==> config.mk <==
export PLATFORM = asap7
export DESIGN_NAME = dpic_perf_cache_counter
export DESIGN_NICKNAME = d
export VERILOG_FILES = /design/src/rtl/dpic_perf_cache_counter.sv
export SDC_FILE = /design/constraint.sdc
export NUM_CORES = 1
export LEC_CHECK = 0
export BUFFER_PORTS_ARGS = -buffer_cell BUFx2_ASAP7_75t_R
export CELL_PAD_IN_SITES_DETAIL_PLACEMENT = 2
export CELL_PAD_IN_SITES_GLOBAL_PLACEMENT = 2
export CORE_MARGIN = 2.5
export CORE_UTILIZATION = 43
export CORNER = WC
export DETAILED_ROUTE_END_ITERATION = 10
export MAX_ROUTING_LAYER = M5
export PLACE_DENSITY_LB_ADDON = 0.1
export SETUP_SLACK_MARGIN = 40.0
export SYNTH_ARGS = -nofsm -noshare
export SYNTH_HDL_FRONTEND = slang
export SYNTH_SLANG_ARGS = --single-unit
==> constraint.sdc <==
# times in ps, capacitances in fF
create_clock -name clk -period 665 [get_ports clk]
set_input_delay 133 -clock clk [delete_from_list [all_inputs] [get_ports clk]]
set_output_delay 133 -clock clk [all_outputs]
set_load 1 [all_outputs]
==> src/rtl/dpic_perf_cache_counter.sv <==
// rtl/dpic_perf_cache_counter.sv - per-(channel, access type) saturating cache event counters
// A dump FSM snapshots each counter in turn and streams it out, optionally clearing it.
`timescale 1ns/1ps
module dpic_perf_cache_counter #(
  parameter int NUM_CH    = 2,
  parameter int NUM_TYPES = 4,
  parameter int CNT_WIDTH = 32
) (
  input  logic                 clk,
  input  logic                 rst,
  input  logic [NUM_CH-1:0]    ev_valid,
  input  logic [NUM_CH*8-1:0]  ev_type,
  input  logic                 clr,
  input  logic                 dump_start,
  input  logic                 clear_on_dump,
  output logic                 dump_valid,
  input  logic                 dump_ready,
  output logic [7:0]           dump_ch,
  output logic [7:0]           dump_type,
  output logic [CNT_WIDTH-1:0] dump_count,
  output logic                 dump_last,
  output logic                 busy,
  output logic                 sat_any,
  output logic                 err_type
);

  localparam int CH_W = (NUM_CH > 1) ? $clog2(NUM_CH) : 1;
  localparam int TY_W = (NUM_TYPES > 1) ? $clog2(NUM_TYPES) : 1;
  localparam logic [CNT_WIDTH-1:0] CNT_MAX = '1;
  localparam logic [CNT_WIDTH-1:0] CNT_PEN = {{(CNT_WIDTH-1){1'b1}}, 1'b0};
  localparam logic [CNT_WIDTH-1:0] CNT_ONE = {{(CNT_WIDTH-1){1'b0}}, 1'b1};
  localparam logic [CH_W-1:0] CH_LAST = CH_W'(NUM_CH - 1);
  localparam logic [TY_W-1:0] TY_LAST = TY_W'(NUM_TYPES - 1);

  typedef enum logic [1:0] {ST_IDLE, ST_LOAD, ST_SEND} state_e;

  state_e                 state_q;
  logic [CH_W-1:0]        ch_idx_q;
  logic [TY_W-1:0]        ty_idx_q;
  logic                   cod_q;
  logic                   busy_q;
  logic                   dump_valid_q;
  logic [7:0]             dump_ch_q;
  logic [7:0]             dump_type_q;
  logic [CNT_WIDTH-1:0]   dump_count_q;
  logic                   dump_last_q;

  logic [CNT_WIDTH-1:0]   cnt_q [NUM_CH][NUM_TYPES];
  logic [CNT_WIDTH-1:0]   cnt_d [NUM_CH][NUM_TYPES];
  logic [NUM_CH-1:0][NUM_TYPES-1:0] hit;
  logic [NUM_CH-1:0]      ev_bad;
  logic                   sat_hit;
  logic                   sat_q, sat_d;
  logic                   err_q, err_d;

  assign dump_valid = dump_valid_q;
  assign dump_ch    = dump_ch_q;
  assign dump_type  = dump_type_q;
  assign dump_count = dump_count_q;
  assign dump_last  = dump_last_q;
  assign busy       = busy_q;
  assign sat_any    = sat_q;
  assign err_type   = err_q;

  always_comb begin
    hit    = '0;
    ev_bad = '0;
    for (int k = 0; k < NUM_CH; k++) begin
      ev_bad[k] = ev_valid[k] && ({1'b0, ev_type[8*k +: 8]} >= 9'(NUM_TYPES));
      for (int t = 0; t < NUM_TYPES; t++) begin
        hit[k][t] = ev_valid[k] && (ev_type[8*k +: 8] == 8'(t));
      end
    end
  end

  // Priority per counter: clr, then clear-on-dump reload (keeps a same-cycle event), then increment.
  always_comb begin
    sat_hit = 1'b0;
    for (int k = 0; k < NUM_CH; k++) begin
      for (int t = 0; t < NUM_TYPES; t++) begin
        cnt_d[k][t] = cnt_q[k][t];
        if (clr) begin
          cnt_d[k][t] = '0;
        end else if ((state_q == ST_LOAD) && cod_q &&
                     (ch_idx_q == CH_W'(k)) && (ty_idx_q == TY_W'(t))) begin
          cnt_d[k][t] = hit[k][t] ? CNT_ONE : '0;
        end else if (hit[k][t] && (cnt_q[k][t] != CNT_MAX)) begin
          cnt_d[k][t] = cnt_q[k][t] + CNT_ONE;
          if (cnt_q[k][t] == CNT_PEN) begin
            sat_hit = 1'b1;
          end
        end
      end
    end
  end

  assign sat_d = clr ? 1'b0 : (sat_q | sat_hit);
  assign err_d = clr ? 1'b0 : (err_q | (|ev_bad));

  always_ff @(posedge clk or negedge rst) begin
    if (!rst) begin
      for (int k = 0; k < NUM_CH; k++) begin
        for (int t = 0; t < NUM_TYPES; t++) begin
          cnt_q[k][t] <= '0;
        end
      end
      sat_q <= 1'b0;
      err_q <= 1'b0;
    end else begin
      for (int k = 0; k < NUM_CH; k++) begin
        for (int t = 0; t < NUM_TYPES; t++) begin
          cnt_q[k][t] <= cnt_d[k][t];
        end
      end
      sat_q <= sat_d;
      err_q <= err_d;
    end
  end

  // Type index moves fastest; entries are held in SEND until the sink takes them.
  always_ff @(posedge clk or negedge rst) begin
    if (!rst) begin
      state_q      <= ST_IDLE;
      ch_idx_q     <= '0;
      ty_idx_q     <= '0;
      cod_q        <= 1'b0;
      busy_q       <= 1'b0;
      dump_valid_q <= 1'b0;
      dump_ch_q    <= '0;
      dump_type_q  <= '0;
      dump_count_q <= '0;
      dump_last_q  <= 1'b0;
    end else begin
      case (state_q)
        ST_IDLE: begin
          if (dump_start) begin
            state_q  <= ST_LOAD;
            ch_idx_q <= '0;
            ty_idx_q <= '0;
            cod_q    <= clear_on_dump;
            busy_q   <= 1'b1;
          end
        end
        ST_LOAD: begin
          dump_count_q <= cnt_q[ch_idx_q][ty_idx_q];
          dump_ch_q    <= 8'(ch_idx_q);
          dump_type_q  <= 8'(ty_idx_q);
          dump_last_q  <= (ch_idx_q == CH_LAST) && (ty_idx_q == TY_LAST);
          dump_valid_q <= 1'b1;
          state_q      <= ST_SEND;
        end
        ST_SEND: begin
          if (dump_ready) begin
            dump_valid_q <= 1'b0;
            if (dump_last_q) begin
              state_q <= ST_IDLE;
              busy_q  <= 1'b0;
            end else begin
              state_q <= ST_LOAD;
              if (ty_idx_q == TY_LAST) begin
                ty_idx_q <= '0;
                ch_idx_q <= ch_idx_q + CH_W'(1);
              end else begin
                ty_idx_q <= ty_idx_q + TY_W'(1);
              end
            end
          end
        end
        default: begin
          state_q      <= ST_IDLE;
          busy_q       <= 1'b0;
          dump_valid_q <= 1'b0;
        end
      endcase
    end
  end

endmodule

# Word-level counts from Yosys, hierarchy flattened
# Index checks and enable logic that the tools add are counted.
# word_totals
ff_bits	302
in_bits	24
output_inout_bits	53
word_cells	215
# classes
add_sub_neg	10
magnitude_cmp	4
n_eq_ne	32
mux	92
bitwise	7
reduce_logical	50
# op_table
cell	n
two-way mux 32 bit	26
two-way mux 128 bit	3
adder 32 x 1 -> 32 bit, second input constant	8
equality test 32 bit, second input constant	8
inequality test 32 bit, second input constant	8
binary-select mux 32 bit (select 2 bit)	1
two-way mux 1 bit	51
equality test 8 x 2 -> 1 bit, second input constant	4
logical AND 1 bit	30
nonzero test 3 bit	8
equality test 8 x 1 -> 1 bit, second input constant	2
greater-or-equal comparator 8 x 3 -> 1 bit, second input constant	2
logical NOT 8 bit	2
two-way mux 2 bit	6
inequality test 2 bit, second input constant	5
AND reduction 4 bit	2
equality test 2 bit, second input constant	3
case mux 1 bit (3 select lines)	2
case mux 2 bit (3 select lines)	1
AND reduction 2 bit	3
AND reduction 5 bit	1
equality test 2 x 1 -> 1 bit, second input constant	2
logical NOT 2 bit	2
case mux 2 bit (2 select lines)	1
other kinds (11)	14

# Logic depth before layout (Yosys ltp)
# Gate-level depths: netlist of the first run.
# depth
depth_word	36
depth_mapped	11
depth_no_buf	7

# Worst setup path before layout of the first run
# No wires, ideal clock.
# synth_path
kind	input to register
startpoint	input port ev_type[4]
endpoint	register cnt_q[241] in the netlist's numbering
setup_ps	33.9
arrival_ps	595.3
t_required_ps	631.1
setup_slack_ps	35.8
path_stages	8
n_path_buf	1
cell_sequence	OR4x1 -> OR4x1 -> OR4x1 -> OR3x1 -> BUFx2 -> OR3x1 -> XOR2x2 -> AND2x2
# synth_between
elab_chain_cells	4
# synth_rtl
element	line_no	source
start, declared	12	input logic [NUM_CH*8-1:0] ev_type,
logical NOT 8 bit	71	hit[k][t] = ev_valid[k] && (ev_type[8*k +: 8] == 8'(t));
logical AND 1 bit	71	
logical AND 1 bit	87	end else if (hit[k][t] && (cnt_q[k][t] != CNT_MAX)) begin
nonzero test 3 bit (no source line)	n/a	
end signal, assigned by index	112	cnt_q[k][t] <= cnt_d[k][t];
end, declared	48	logic [CNT_WIDTH-1:0] cnt_q [NUM_CH][NUM_TYPES];
# No other way between the ends.
# A chain may end at the register's enable or synchronous reset.

# Worst setup path in the final report of the first run
# layout_path
startpoint	register cnt_q[71] in the netlist's numbering
endpoint	register cnt_q[84] in the netlist's numbering
# layout_between
elab_chain_cells	4
word_cells_on_any_way	7
classes_between	1 x add/sub; 1 x eq/ne; 3 x mux; 2 x reduce/logical
# layout_rtl
element	line_no	source
adder 32 x 1 -> 32 bit	88	cnt_d[k][t] = cnt_q[k][t] + CNT_ONE;
two-way mux 32 bit	87	
two-way mux 32 bit	84	end else if ((state_q == ST_LOAD) && cod_q &&
two-way mux 32 bit	82	if (clr) begin
# Parallel ways exist; a longest one is shown, timed or not. The select of a mux whose other input is x is not followed.

==> results.txt, run 1 <==
For the number of sinks driven by the clock tree, the log shows 302. The fraction of final layout cells with drive strength greater than 1 was 28.35%. The final period utilization came out at 92.27%. The worst hold-check path type was primary input to async pin. The slew of the pin with the lowest slew margin came out at 214.8 ps. The core region is 611.6 sq um.

In this design, the stage delay of the slowest critical-path cell is 118 ps. In this run the core area contains 91 standard-cell rows. Die area: 896.0 sq um. The signal on the critical path passes through OR4x1 -> OR3x1 -> OR2x2 -> OR3x1 -> OR5x1 -> XNOR2x2 -> AND2x2.

The initial utilization of the core area, before any placement, comes to 43.71%. Entering global routing, the biggest net connects 73 pins. The number of warnings issued by yosys was 1.

Global routing used 13.58% of the available tracks. For the via count of the first global-routing pass, the log shows 18,570. The mean area per synthesized cell was 0.1406 sq um.

Setup violations remaining at the end of the flow were counted as 0. The buffer type at the clock tree root was BUFx8. The routed layout has 20,540 vias.

After synthesis, the share of flip-flops with an asynchronous set or reset is 100.0%. The tools report the switching power total as 0.0003859 W. The repair_antennas step left the layout with diodes totalling 0.

The type of the worst setup path is flop to flop. In the routed design, unresolved DRC markers number 0. The combinational power share was 34.1%. The synthesized design contains 302 register bits. After the first detailed-routing iteration, the DRC count stood at 545. Port buffering added 63 buffers. The switching part of the total works out to 37.81%. In this run, CTS created clock tree buffers numbering 20. The type of destination of the critical path is a flop.

Data arrives at the worst endpoint at 712 ps. TritonCTS built the clock tree. In this run the cell area of the synthesized design comes to 267.3 sq um.

The first detailed-routing pass took 4 iterations. The run gives 0 as the count of final max-slew check failures. Including well taps, the total number of placed cells is 2,436.

The slack of the worst reg-to-reg path was 51 ps. The static leakage power was 3253 nW. For the cell-internal power, the log shows 0.0006314 W. Setup repair after global routing could not meet its margin everywhere. Peak supply drop: 0.001738 V. Clock-pin slew was measured on the worst setup and hold paths at 23 ps. Compared with the post-synthesis result, the final layout area differs by 11.94%. For this run, the share of the core covered by cells in the final layout is 48.93%.

For this run, the number of standard cells in the final layout without fillers is 2,485. The synthesized netlist contains 40 unique library cells. Once detail routing completed, the nets flagged for antenna violations numbered 0. In this run the tightest slew margin relative to its limit is 32.88%. Prevailing post-synth register cell: DFFASRHQNx1. Summing internal, switching and leakage power gives 0.001020 W. Across the run, the number of max-cap violations was 0. The dominant cell type by count on the critical path was OR3x1.

In this run the count of I/O pins placed on the die edge is 77. The run gives 31.3% as the fraction of power consumed by sequential logic. At the end of routability-driven placement, the weighted congestion stood at 0.6605. Setup total negative slack on the finished layout was measured at 0 ps.

The clock network fraction of design power was 34.6%. The maximum fanout encountered on the critical timing path came out at 9. The post-synthesis sequential area ratio is 42.82%, and the peak clock frequency supported by timing is 1630 MHz. STA classifies the critical path startpoint as a flop. In this run the vertical extent of the chip is 29.93 um.

Synthesis handed over a netlist of 1,902 instances. Dividing the detail-routed via count by the number of cells gives 8.266. The required time reported for the critical path endpoint is 763 ps, and the net count reported at finish is 2,314.

The final critical-path required period is 613.6 ps, and the placed wire-length estimate after detailed placement is 6202 um. The clock passes through at most 3 buffers. Dividing the detail-routed wire length by the instance count gives 3.255 um. At the later pin of the worst-skew pair, clock insertion delay measures 133 ps. The total overflow left after global routing is 0. The run gives 13.35 ps as the setup skew after layout. The run finished with clean final reports.

The number of failing hold endpoints at the final stage came out at 0. Summed over all layers, the routed wires come to 8088 um. The power per standard cell area is 3410 nW/um^2, and the number of buffers inserted for hold repair after clock tree synthesis is 0.

The wire length of the first global-routing pass is 11,730 um, and the width of the die is 29.93 um. The tools report the maximum level of the CTS H-tree as 1. The slowest stage of the critical path belongs to the cell DFFASRHQNx1.
## cells in the final DEF (no fill, tap or decap), drive strengths merged, types with 27 or more instances in the layout
cell and count:
OA21 40, OR2 51, OA211 100, NAND2 158, AOI21 27, OR3 165
AND2 118, OAI21 106, AO21 44, XNOR2 43, BUF 223, TIEHI 302
AND3 132, DFFASRHQN 302, XOR2 47, INV 166, OR4 106, NOR2 36
OR5 41
## cells in the mapped netlist (2+ instances only)
cell	n	area share, %
OR4x1	105	4.0
AND4x1	8	0.31
AO21x1	44	1.4
NOR2x1	36	1.2
XNOR2x1	2	0.13
NOR3x1	12	0.72
NAND2x1	156	5.1
OR2x2	51	1.7
AO32x1	11	0.48
DFFASRHQNx1	302	43
AO221x1	23	1.3
BUFx2	129	3.5
OA22x2	15	0.82
AND2x2	118	3.9
XNOR2x2	41	2.5
OR3x2	3	0.11
AOI211x1	3	0.20
BUFx3	10	0.33
XOR2x2	45	2.7
OAI21x1	106	4.6
NAND2x2	2	0.11
AOI21x1	27	1.2
OA21x2	40	1.5
OA211x2	100	4.4
OR3x1	162	5.3
AND3x1	132	4.3
OR5x1	41	1.8
XOR2x1	2	0.13
NAND3x2	3	0.33
AND5x1	3	0.13
INVx1	161	2.6
## routing by layer
metal  global-route usage [%]  wire length (um)
M2                      25.46              3164
M3                      21.15              3925
M4                      2.329               794
M5                      1.702               204
M6                          -                 0
M7                          -                 0
## metrics by stage
stage	hold slack, ps	area (sq um)	worst slack [ps]
after floorplan	79.04	281.0	42.78
after global placement	82.53	290.0	13.18
after detailed placement	83.10	290.0	5.299
after CTS	7.785	298.2	43.85
after global routing	4.184	299.3	39.45
final	7.678	299.3	51.38
## what timing repair did
item,4_1_cts,5_1_grt
setup buffers,0,14
gates cloned,0,0
gates resized for setup,1,0
pin swaps,0,2
setup endpoints to repair,3,6
## cell type report
type / count / area [sq um]
inverters: 161 / 7.086
tie cells: 315 / 13.78
fillers: 3990 / 312.4
well taps: 182 / 5.307
flip-flops and latches: 302 / 114.5
multi-input cells: 1297 / 135.3
clock inverters: 5 / 0.4374
repair buffers: 193 / 15.03
clock buffers: 30 / 7.786
## cells by family after synthesis
family                    synth area share, %
DFF                                     42.82
xor gates and xnor gates                5.421
buffers and inverters                   6.523
AOI/OAI and AO/OA                       16.16
and+or+nand+nor                         29.04
other                                 0.03272
## state kept, by name (all words and copies together), names as in the netlist
| register | count |
|---|---|
| cnt_q | 256 |
| busy | 1 |
| cod_q | 1 |
| dump_last | 1 |
| err_type | 1 |
| dump_valid | 1 |
| sat_any | 1 |
| ch_idx_q | 1 |
| dump_ch | 1 |
| state_q | 2 |
| dump_count | 32 |
| dump_type | 2 |
| ty_idx_q | 2 |
## worst max-delay path, delay by kind of cell (launching register included)
kind             cells  cell delay, ps
AND/OR/NAND/NOR      6             410
flip-flops           1             118
XOR/XNOR             1              50
## final timing paths
check,cells past startpoint,start,end
worst max-delay path,7,cnt_q[71],cnt_q[84]
worst min-delay path,1,rst,cnt_q[91]
worst max register to register,7,cnt_q[71],cnt_q[84]
worst min register to register,1,dump_count[26],dump_count[26]
max in group asynchronous,2,rst,cnt_q[151]
min in group clk,2,dump_ready,state_q[1]
## power groups by stage
stage	Clock [W]	Combinational, W	Sequential, W
floorplan	0	0.000247	0.000321
global placement	0	0.000344	0.000325
detailed placement	0	0.000347	0.000326
CTS	0.000357	0.000349	0.000320
global route	0.000370	0.000366	0.000321
finish	0.000353	0.000348	0.000319
(Power assumes the default switching activity.)
==> run 2: changes to the inputs <==
--- a/config.mk
+++ b/config.mk
@@ -9,7 +9,7 @@
 export CELL_PAD_IN_SITES_DETAIL_PLACEMENT = 2
 export CELL_PAD_IN_SITES_GLOBAL_PLACEMENT = 2
 export CORE_MARGIN = 2.5
-export CORE_UTILIZATION = 43
+export CORE_UTILIZATION = 39
 export CORNER = WC
 export DETAILED_ROUTE_END_ITERATION = 10
 export MAX_ROUTING_LAYER = M5
==> constraint.sdc (replaced) <==
# times in ps, capacitances in fF
create_clock -name clk -period 520 [get_ports clk]
set_input_delay 104 -clock clk [delete_from_list [all_inputs] [get_ports clk]]
set_output_delay 104 -clock clk [all_outputs]
set_load 1 [all_outputs]
==> results.txt, run 2 (synthesized netlist as in run 1, its figures left out) <==
The final wirelength was 9435 um (+17%); the peak clock frequency supported by timing was 1741 MHz (+6.8%). The peak supply drop is 0.003058 V (+76%), and the maximum level of the CTS H-tree is 1 (unchanged). The run gives 0.001396 W (+37%) as the total chip power. Number of placed instances, taps included: 2,835 (+16%).

CTS clock-pin slew for the worst setup and hold paths: 22 ps (about the same). The post-detailed-placement cell area is 319.3 sq um (+10%). Largest incremental delay on the critical path: 95 ps (-24 ps).

The wire length of the first global-routing pass is 13,260 um (+13%), and the remaining global-route overflow is 0 (unchanged). The count of inserted antenna diode cells was 0 (unchanged); the routed length per instance was 3.084 um (-5.2%). Number of vias per cell: 7.510 (-9.1%). For the top-level I/O count, the log shows 77 (unchanged).

The number of rows created at floorplan was 96 (+5.5%); the maximum number of pins on one net before global-route repair was 62 (-15%). The maximum number of buffers from clock root to sink is 3 (unchanged). The register with the most flip-flops in the final layout is cnt_q.

The maximum fanout encountered on the critical timing path came out at 4 (-5). The clock network latency to the later pin of the worst-skew pair came out at 134 ps (about the same). For the number of failing hold endpoints at the final stage, the log shows 0 (unchanged). The tree is rooted in a BUFx8. The routability congestion estimate was 0.6839 (+3.5%). Count of final max-slew check failures: 0 (unchanged). The tools report the arrival time at the worst endpoint as 670 ps (-42 ps).

The dominant cell type by count on the critical path was OR4x1. The net count reported at finish was 2,828 (+22%); the static leakage power was 4523 nW (+39%). Setup repair after global routing could not meet its margin everywhere. The tools report the non-filler instance count after layout as 3,059 (+23%). The width of the die came out at 31.18 um (+4.2%). In this run the worst hold path is classified as primary input to async pin. The fraction of final layout cells with drive strength greater than 1 is 42.90% (+15 points), and the number of port buffers is 63 (unchanged).

The checks that failed: negative setup slack. The top cell types in the final layout, fill and taps aside, are BUFx2 (510), DFFASRHQNx1 (302), TIEHIx1 (302). The setup skew after layout is 13.84 ps (+0.4863 ps).

The run finished, with violations left. The tools report the DRC violation count after routing as 0 (unchanged). The logs give -54.34 ps (-105.7 ps) for the final critical-path setup slack and 551 (+1.1%) for the starting DRC count in detailed routing.

STA classifies the critical path endpoint as a flop. The run gives 129 (+129) as the number of endpoints failing setup at the final stage. The worst slew margin relative to its limit was 38.12% (+5.2 points). Type of the worst setup path: flop to flop. The logs give 4,573 (+15%) for the count of filler cells inserted in the layout and 21,000 (+13%) for the via count of the first global-routing pass. The combined buffer and inverter count along the critical path came out at 0 (unchanged). For the die area, the log shows 972.3 sq um (+8.5%). The overall die height came out at 31.18 um (+4.2%). For the total negative setup slack, the log shows -2676 ps (-2676 ps).

The slew of the pin with the lowest slew margin works out to 198.0 ps (-16.76 ps). The required time reported for the critical path endpoint was 616 ps (-148 ps); the final period utilization was 110.4% (+18 points). The detailed-route via count was 22,970 (+12%); the power per standard cell area was 3960 nW/um^2 (+16%).

The run gives 7032 um (+13%) as the placed wire-length estimate after detailed placement. The total iterations of the first detailed-routing run came out at 4 (unchanged). The overall fraction of global-route tracks in use was 14.28% (+0.70 points). The logs give 39.46% (-4.2 points) for the initial core utilization and -98.86 ps (-104.2 ps) for the post-place setup slack.

The final critical-path required period works out to 574.3 ps (-39.28 ps). On the critical path, the stage with the largest delay is an instance of DFFASRHQNx1. The final instance area was 352.5 sq um (+18%); the flip-flop count of the largest register after layout was 256 (unchanged).

The number of buffers inserted during clock tree synthesis is 20 (unchanged), and the layout-stage area growth over the synthesis result is 31.84%. The max capacitance violation total came out at 0 (unchanged). For the standard cell core area, the log shows 677.4 sq um (+11%). Commonest non-fill, non-tap cell in the layout: BUFx2.

The signal on the critical path passes through OR4x1 -> OR5x1 -> OR4x1 -> OR4x1 -> OR4x1 -> XNOR2x2 -> AND2x2. In this design, the largest share of critical-path delay is due to simple AND/OR/NAND/NOR gates. The run gives 0 (unchanged) as the number of routed nets with antenna violations. The number of sinks driven by the clock tree came out at 302 (unchanged). STA classifies the critical path startpoint as a flop. TritonCTS built the clock tree.
[run 2: stage by stage]
stage	hold WS (ps)	util, %
2_1_floorplan	75.75	-
5_1_grt	1.665	52.03
3_3_place_gp	82.37	47.14
3_5_place_dp	82.97	47.14
4_1_cts	2.901	50.52
6_report	6.807	52.03
[run 2: cell type report]
type	count	area, sq um	share of cell area [%]
well taps	241	7.028	1.994
tie cells	315	13.78	3.909
clock inverters	2	0.4228	0.1200
flip-flops and latches	302	114.5	32.48
inverters	161	7.407	2.101
repair buffers	704	62.07	17.61
multi-input cells	1300	139.1	39.47
clock buffers	34	8.179	2.321
[run 2: routing by layer]
metal	wire length [um]	GRT usage, %	up-vias
M7	0	-	-
M6	0	-	0
M5	218	1.813	0
M4	893	2.460	116
M3	4789	23.17	1283
M2	3533	25.67	13440
M1	-	-	8129
[run 2: report_power, final]
part	switching, W	internal [W]
clock	0.000204	0.000256
combinational	0.000298	0.000230
sequential	0.0000222	0.000382
[run 2: worst paths after layout]
kind,from,to,slack [ps],cells after the start
max in group asynchronous,rst,cnt_q[20],301,3
min in group clk,clear_on_dump,cod_q,7,2
worst max-delay path,cnt_q[4],cnt_q[30],-54,7
worst min-delay path,rst,busy,7,2
worst min register to register,dump_count[11],dump_count[11],82,1
worst max register to register,cnt_q[4],cnt_q[30],-54,7
[run 2: what timing repair did]
action,in CTS,in global routing
hold buffers,2,0
resized for setup,172,87
setup endpoints to repair,263,274
hold endpoints to repair,43,0
cloned,5,6
pin swaps,185,129
setup buffers,103,72
==> run 3: changes to the inputs <==
--- a/config.mk
+++ b/config.mk
@@ -5,12 +5,14 @@
 export SDC_FILE = /design/constraint.sdc
 export NUM_CORES = 1
 export LEC_CHECK = 0
+export ABC_AREA = 1
 export BUFFER_PORTS_ARGS = -buffer_cell BUFx2_ASAP7_75t_R
 export CELL_PAD_IN_SITES_DETAIL_PLACEMENT = 2
 export CELL_PAD_IN_SITES_GLOBAL_PLACEMENT = 2
 export CORE_MARGIN = 2.5
-export CORE_UTILIZATION = 39
+export CORE_UTILIZATION = 38
 export CORNER = WC
+export CTS_CLUSTER_DIAMETER = 40
 export DETAILED_ROUTE_END_ITERATION = 10
 export MAX_ROUTING_LAYER = M5
 export PLACE_DENSITY_LB_ADDON = 0.1
==> results.txt, run 3 <==
The flow ran to the end, and the final reports show no timing, DRC or antenna violations. The largest incremental delay on the critical path works out to 111 ps (+16 ps). After synthesis, the cell types taking the most area are DFFASRHQNx1 (36%), NOR2x1 (10%), NAND2x1 (8.4%), AO21x1 (5.5%), OAI21x1 (4.5%). Post-route M2 wirelength: 4017 um (+14%). The CTS clock-pin slew for the worst setup and hold paths came out at 22 ps (about the same). The count of distinct cell types in the synthesized netlist is 45 (+13%). The power per standard cell area was 3533 nW/um^2 (-11%). The tools report the post-place setup slack as -1.722 ps (+97.14 ps). The routability congestion estimate came out at 0.6787 (-0.76%).

The final period utilization is 94.96% (-15 points). The dominant cell type by count on the critical path is NAND2x2. Required time reported for the critical path endpoint: 640 ps (+24 ps). The run gives 14,960 um (+13%) as the wire length of the first global-routing pass. Sum of M4 wire segment lengths after detailed routing: 747 um (-16%). The slew of the pin with the lowest slew margin is 217.8 ps (+19.79 ps).

The tools report the peak supply drop as 0.002470 V (-19%). The tools report the area occupied by registers as 114.5 sq um (unchanged). The share of Yosys cell area claimed by the top area cell type was 36.50% (-6.3 points).

The buffer type at the clock tree root is BUFx8. The area of combinational cells with multiple inputs was 181.6 sq um (+31%); the peak clock frequency supported by timing was 2025 MHz (+16%). The logs give 3 (unchanged) for the maximum number of buffers from clock root to sink and 5 (+1) for the total iterations of the first detailed-routing run.

Netlist area before placement: 313.7 sq um (+17%). The logs give 0 (unchanged) for the count of final max-slew check failures and 8305 um (+18%) for the placed wire-length estimate after detailed placement. The tightest hold margin is 17.39 ps (+10.58 ps), and the cell-internal power is 0.0008357 W (-3.7%). The worst setup path is launched from a flop. The critical path is of the flop to flop type. The adder and majority gate portion of the synthesized area came out at 0% (unchanged).

The number of buffers inserted during clock tree synthesis is 22 (+10%). The mean area per synthesized cell came out at 0.1266 sq um (-9.9%). Among all stages on the critical path, the largest delay is contributed by DFFASRHQNx1. The switching part of the total works out to 38.60% (+1.1 points). The number of rows created at floorplan was 105 (+9.4%); the fraction of the mapped netlist area in compound gates was 22.21% (+6.1 points). The most repeated cell in the gate-level netlist after synthesis was NOR2x1. The uppermost metal layer occupied by signal nets is M5. The routed length per instance works out to 2.982 um (-3.3%). Among all flip-flop cells after synthesis, the most frequent one is DFFASRHQNx1. Setup repair after global routing could not meet its margin everywhere. The post-synthesis sequential area ratio is 36.50% (-6.3 points). By count the netlist is led by NOR2x1 (359), INVx1 (312), DFFASRHQNx1 (302). The worst setup path is captured at a flop. For the clock network latency to the later pin of the worst-skew pair, the log shows 137 ps (+3 ps).

The min-delay analysis places its worst path in the category primary input to flop. The standard cell core area came out at 812.9 sq um (+20%). The final wirelength was 10,580 um (+12%); the final critical-path required period was 493.8 ps (-80.52 ps). Simple logic cell fraction of the synthesized area: 32.90% (+3.9 points). Layout-stage area growth over the synthesis result: 23.44%. The initial core utilization was 38.58% (-0.88 points). Number of warnings issued by yosys: 1 (unchanged).

The final critical-path setup slack came out at 26.18 ps (+80.52 ps). The combinational power share came out at 34.7% (-3.4 points). The overall die height is 33.73 um (+8.2%), and the number of vias per cell is 7.213 (-3.9%). The number of failing hold endpoints at the final stage is 0 (unchanged), and the fraction of power consumed by sequential logic is 28.7% (-0.3 points). The tools report the top-level I/O count as 77 (unchanged).

The overall fraction of global-route tracks in use came out at 13.75% (-0.53 points). The starting DRC count in detailed routing is 441 (-20%). The maximum level of the CTS H-tree was 1 (unchanged). The number of routed nets with antenna violations came out at 0 (unchanged). The flip-flop count of the largest register after layout was 256 (unchanged). The worst slew margin relative to its limit was 31.94% (-6.2 points). The commonest non-fill, non-tap cell in the layout is BUFx2. The via count of the first global-routing pass is 23,740 (+13%), and the DRC violation count after routing is 0 (unchanged). The count of state elements after synthesis is 302 (unchanged). Traced cell by cell, the critical path runs through INVx4 -> NOR3x2 -> NAND2x2 -> INVx2 -> NAND2x2 -> AND2x4 -> OAI21x1 -> BUFx6f -> BUFx6f -> NAND2x2 -> INVx2 -> NAND2x1 -> AOI21x1.

The largest family of logic cells by synthesized area was simple AND/OR/NAND/NOR gates. The switching power total is 0.0005280 W (+0.89%), and the static leakage power is 4377 nW (-3.2%). Count of inserted antenna diode cells: 0 (unchanged). The fraction of final layout cells with drive strength greater than 1 was 30.05% (-13 points). More flip-flops sit in one register than any other, and that register is cnt_q.

The top cell types in the final layout, fill and taps aside, are BUFx2 (468), NOR2x1 (333), DFFASRHQNx1 (302), TIEHIx1 (302), INVx1 (293). The parity-gate share of the synthesized area counting xor and xnor cells is 1.227% (-4.2 points). The slack of the worst reg-to-reg path came out at 26 ps (+81 ps).

The die area was 1138 sq um (+17%); the remaining global-route overflow was 0 (unchanged). The width of the die came out at 33.73 um (+8.2%). Maximum fanout encountered on the critical timing path: 5 (+1).

The number of port buffers is 63 (unchanged), and the routed wire length on M3 is 5636 um (+18%). The share of synthesized flip-flops with an asynchronous set or reset came out at 100.0% (unchanged). For the detailed-route via count, the log shows 25,590 (+11%). The synthesized design spends more area on one cell type than any other, namely DFFASRHQNx1.

The number of sinks driven by the clock tree was 302 (unchanged). The run gives 14.33 ps (+0.4857 ps) as the setup skew after layout. The clock network fraction of design power came out at 36.6% (+3.7 points).

For the arrival time at the worst endpoint, the log shows 613 ps (-57 ps). TritonCTS built the clock tree. For the max capacitance violation total, the log shows 0 (unchanged). Net count reported at finish: 3,293 (+16%). The maximum number of pins on one net before global-route repair is 50 (-19%).

Cell count after synthesis: 2,478 (+30%). Count of filler cells inserted in the layout: 5,523 (+21%). The number of endpoints failing setup at the final stage was 0 (-100%).
## run 3: changes by cell type in the layout (fill, tap and decap cells not counted), sizes merged, moves of 40 or more
cell,delta
BUF,-154
OA21,+75
NAND2,+153
OR3,-112
NOR2,+336
OR2,-44
OR5,-40
AO21,+152
OR4,-95
OA211,-92
AOI21,+66
NAND3,+41
INV,+170
## run 3: repair_timing
action,4_1_cts,5_1_grt
cloned,0,4
gates resized for setup,45,104
pin swaps,32,111
hold buffers,4,0
endpoints found under the hold margin,40,0
setup buffers,73,145
setup endpoints to repair,200,192
## run 3: layout make-up
cell class | instances | area share, %
timing repair buffer | 548 | 11.45
clock buffer | 36 | 2.346
tap | 263 | 1.981
inverter | 328 | 4.018
clock inverter | 3 | 0.1280
multi-input combinational | 1750 | 46.90
sequential | 302 | 29.57
tie | 315 | 3.559
timing repair inverter | 2 | 0.04519
## run 3: worst max-delay path: cells and delay by family, from the launching register on
kind / cells / cell delay, ps
AOI/OAI and AO/OA: 2 / 45
and+or+nand+nor: 6 / 172
buffers and inverters: 5 / 144
DFF: 1 / 111
## run 3: layer usage
| layer | vias up | GRT usage [%] |
|---|---|---|
| M1 | 9384 | - |
| M2 | 15120 | 23.25 |
| M3 | 987 | 23.69 |
| M4 | 95 | 2.467 |
| M5 | 0 | 1.276 |
| M6 | 0 | - |
| M7 | - | - |
## run 3: cells by family after synthesis
group,count (synthesis)
and+or+nand+nor,1094
AOI/OAI and AO/OA,632
buffers and inverters,424
DFF,302
xor gates and xnor gates,24
other,2
## run 3: final timing paths
kind                                     from       endpoint  cells after the start
worst max-delay path               state_q[1]     cnt_q[191]                     13
worst min-delay path               dump_start     state_q[0]                      3
worst max register to register     state_q[1]     cnt_q[191]                     13
worst min register to register  dump_count[7]  dump_count[7]                      1
max in group asynchronous                 rst      cnt_q[54]                      4
min in group asynchronous                 rst     cnt_q[156]                      3
## run 3: per-stage QoR
step / cell area (sq um) / power (W) / setup TNS, ps / util (%) / std cells
floorplan: 329.5 / 0.0007098 / 0 / - / 2791
global placement: 353.9 / 0.0008315 / 0 / 43.53 / 3282
detailed placement: 353.9 / 0.0008371 / -1.722 / 43.53 / 3282
CTS: 371.7 / 0.001350 / 0 / 45.72 / 3398
global route: 387.2 / 0.001415 / 0 / 47.63 / 3547
finish: 387.2 / 0.001368 / 0 / 47.63 / 3547
## run 3: power groups by stage
| stage | combinational [W] | sequential [W] | clock, W |
|---|---|---|---|
| floorplan | 0.000310 | 0.000400 | 0 |
| global placement | 0.000430 | 0.000401 | 0 |
| detailed placement | 0.000434 | 0.000403 | 0 |
| CTS | 0.000451 | 0.000393 | 0.000507 |
| global route | 0.000495 | 0.000395 | 0.000526 |
| finish | 0.000475 | 0.000393 | 0.000500 |
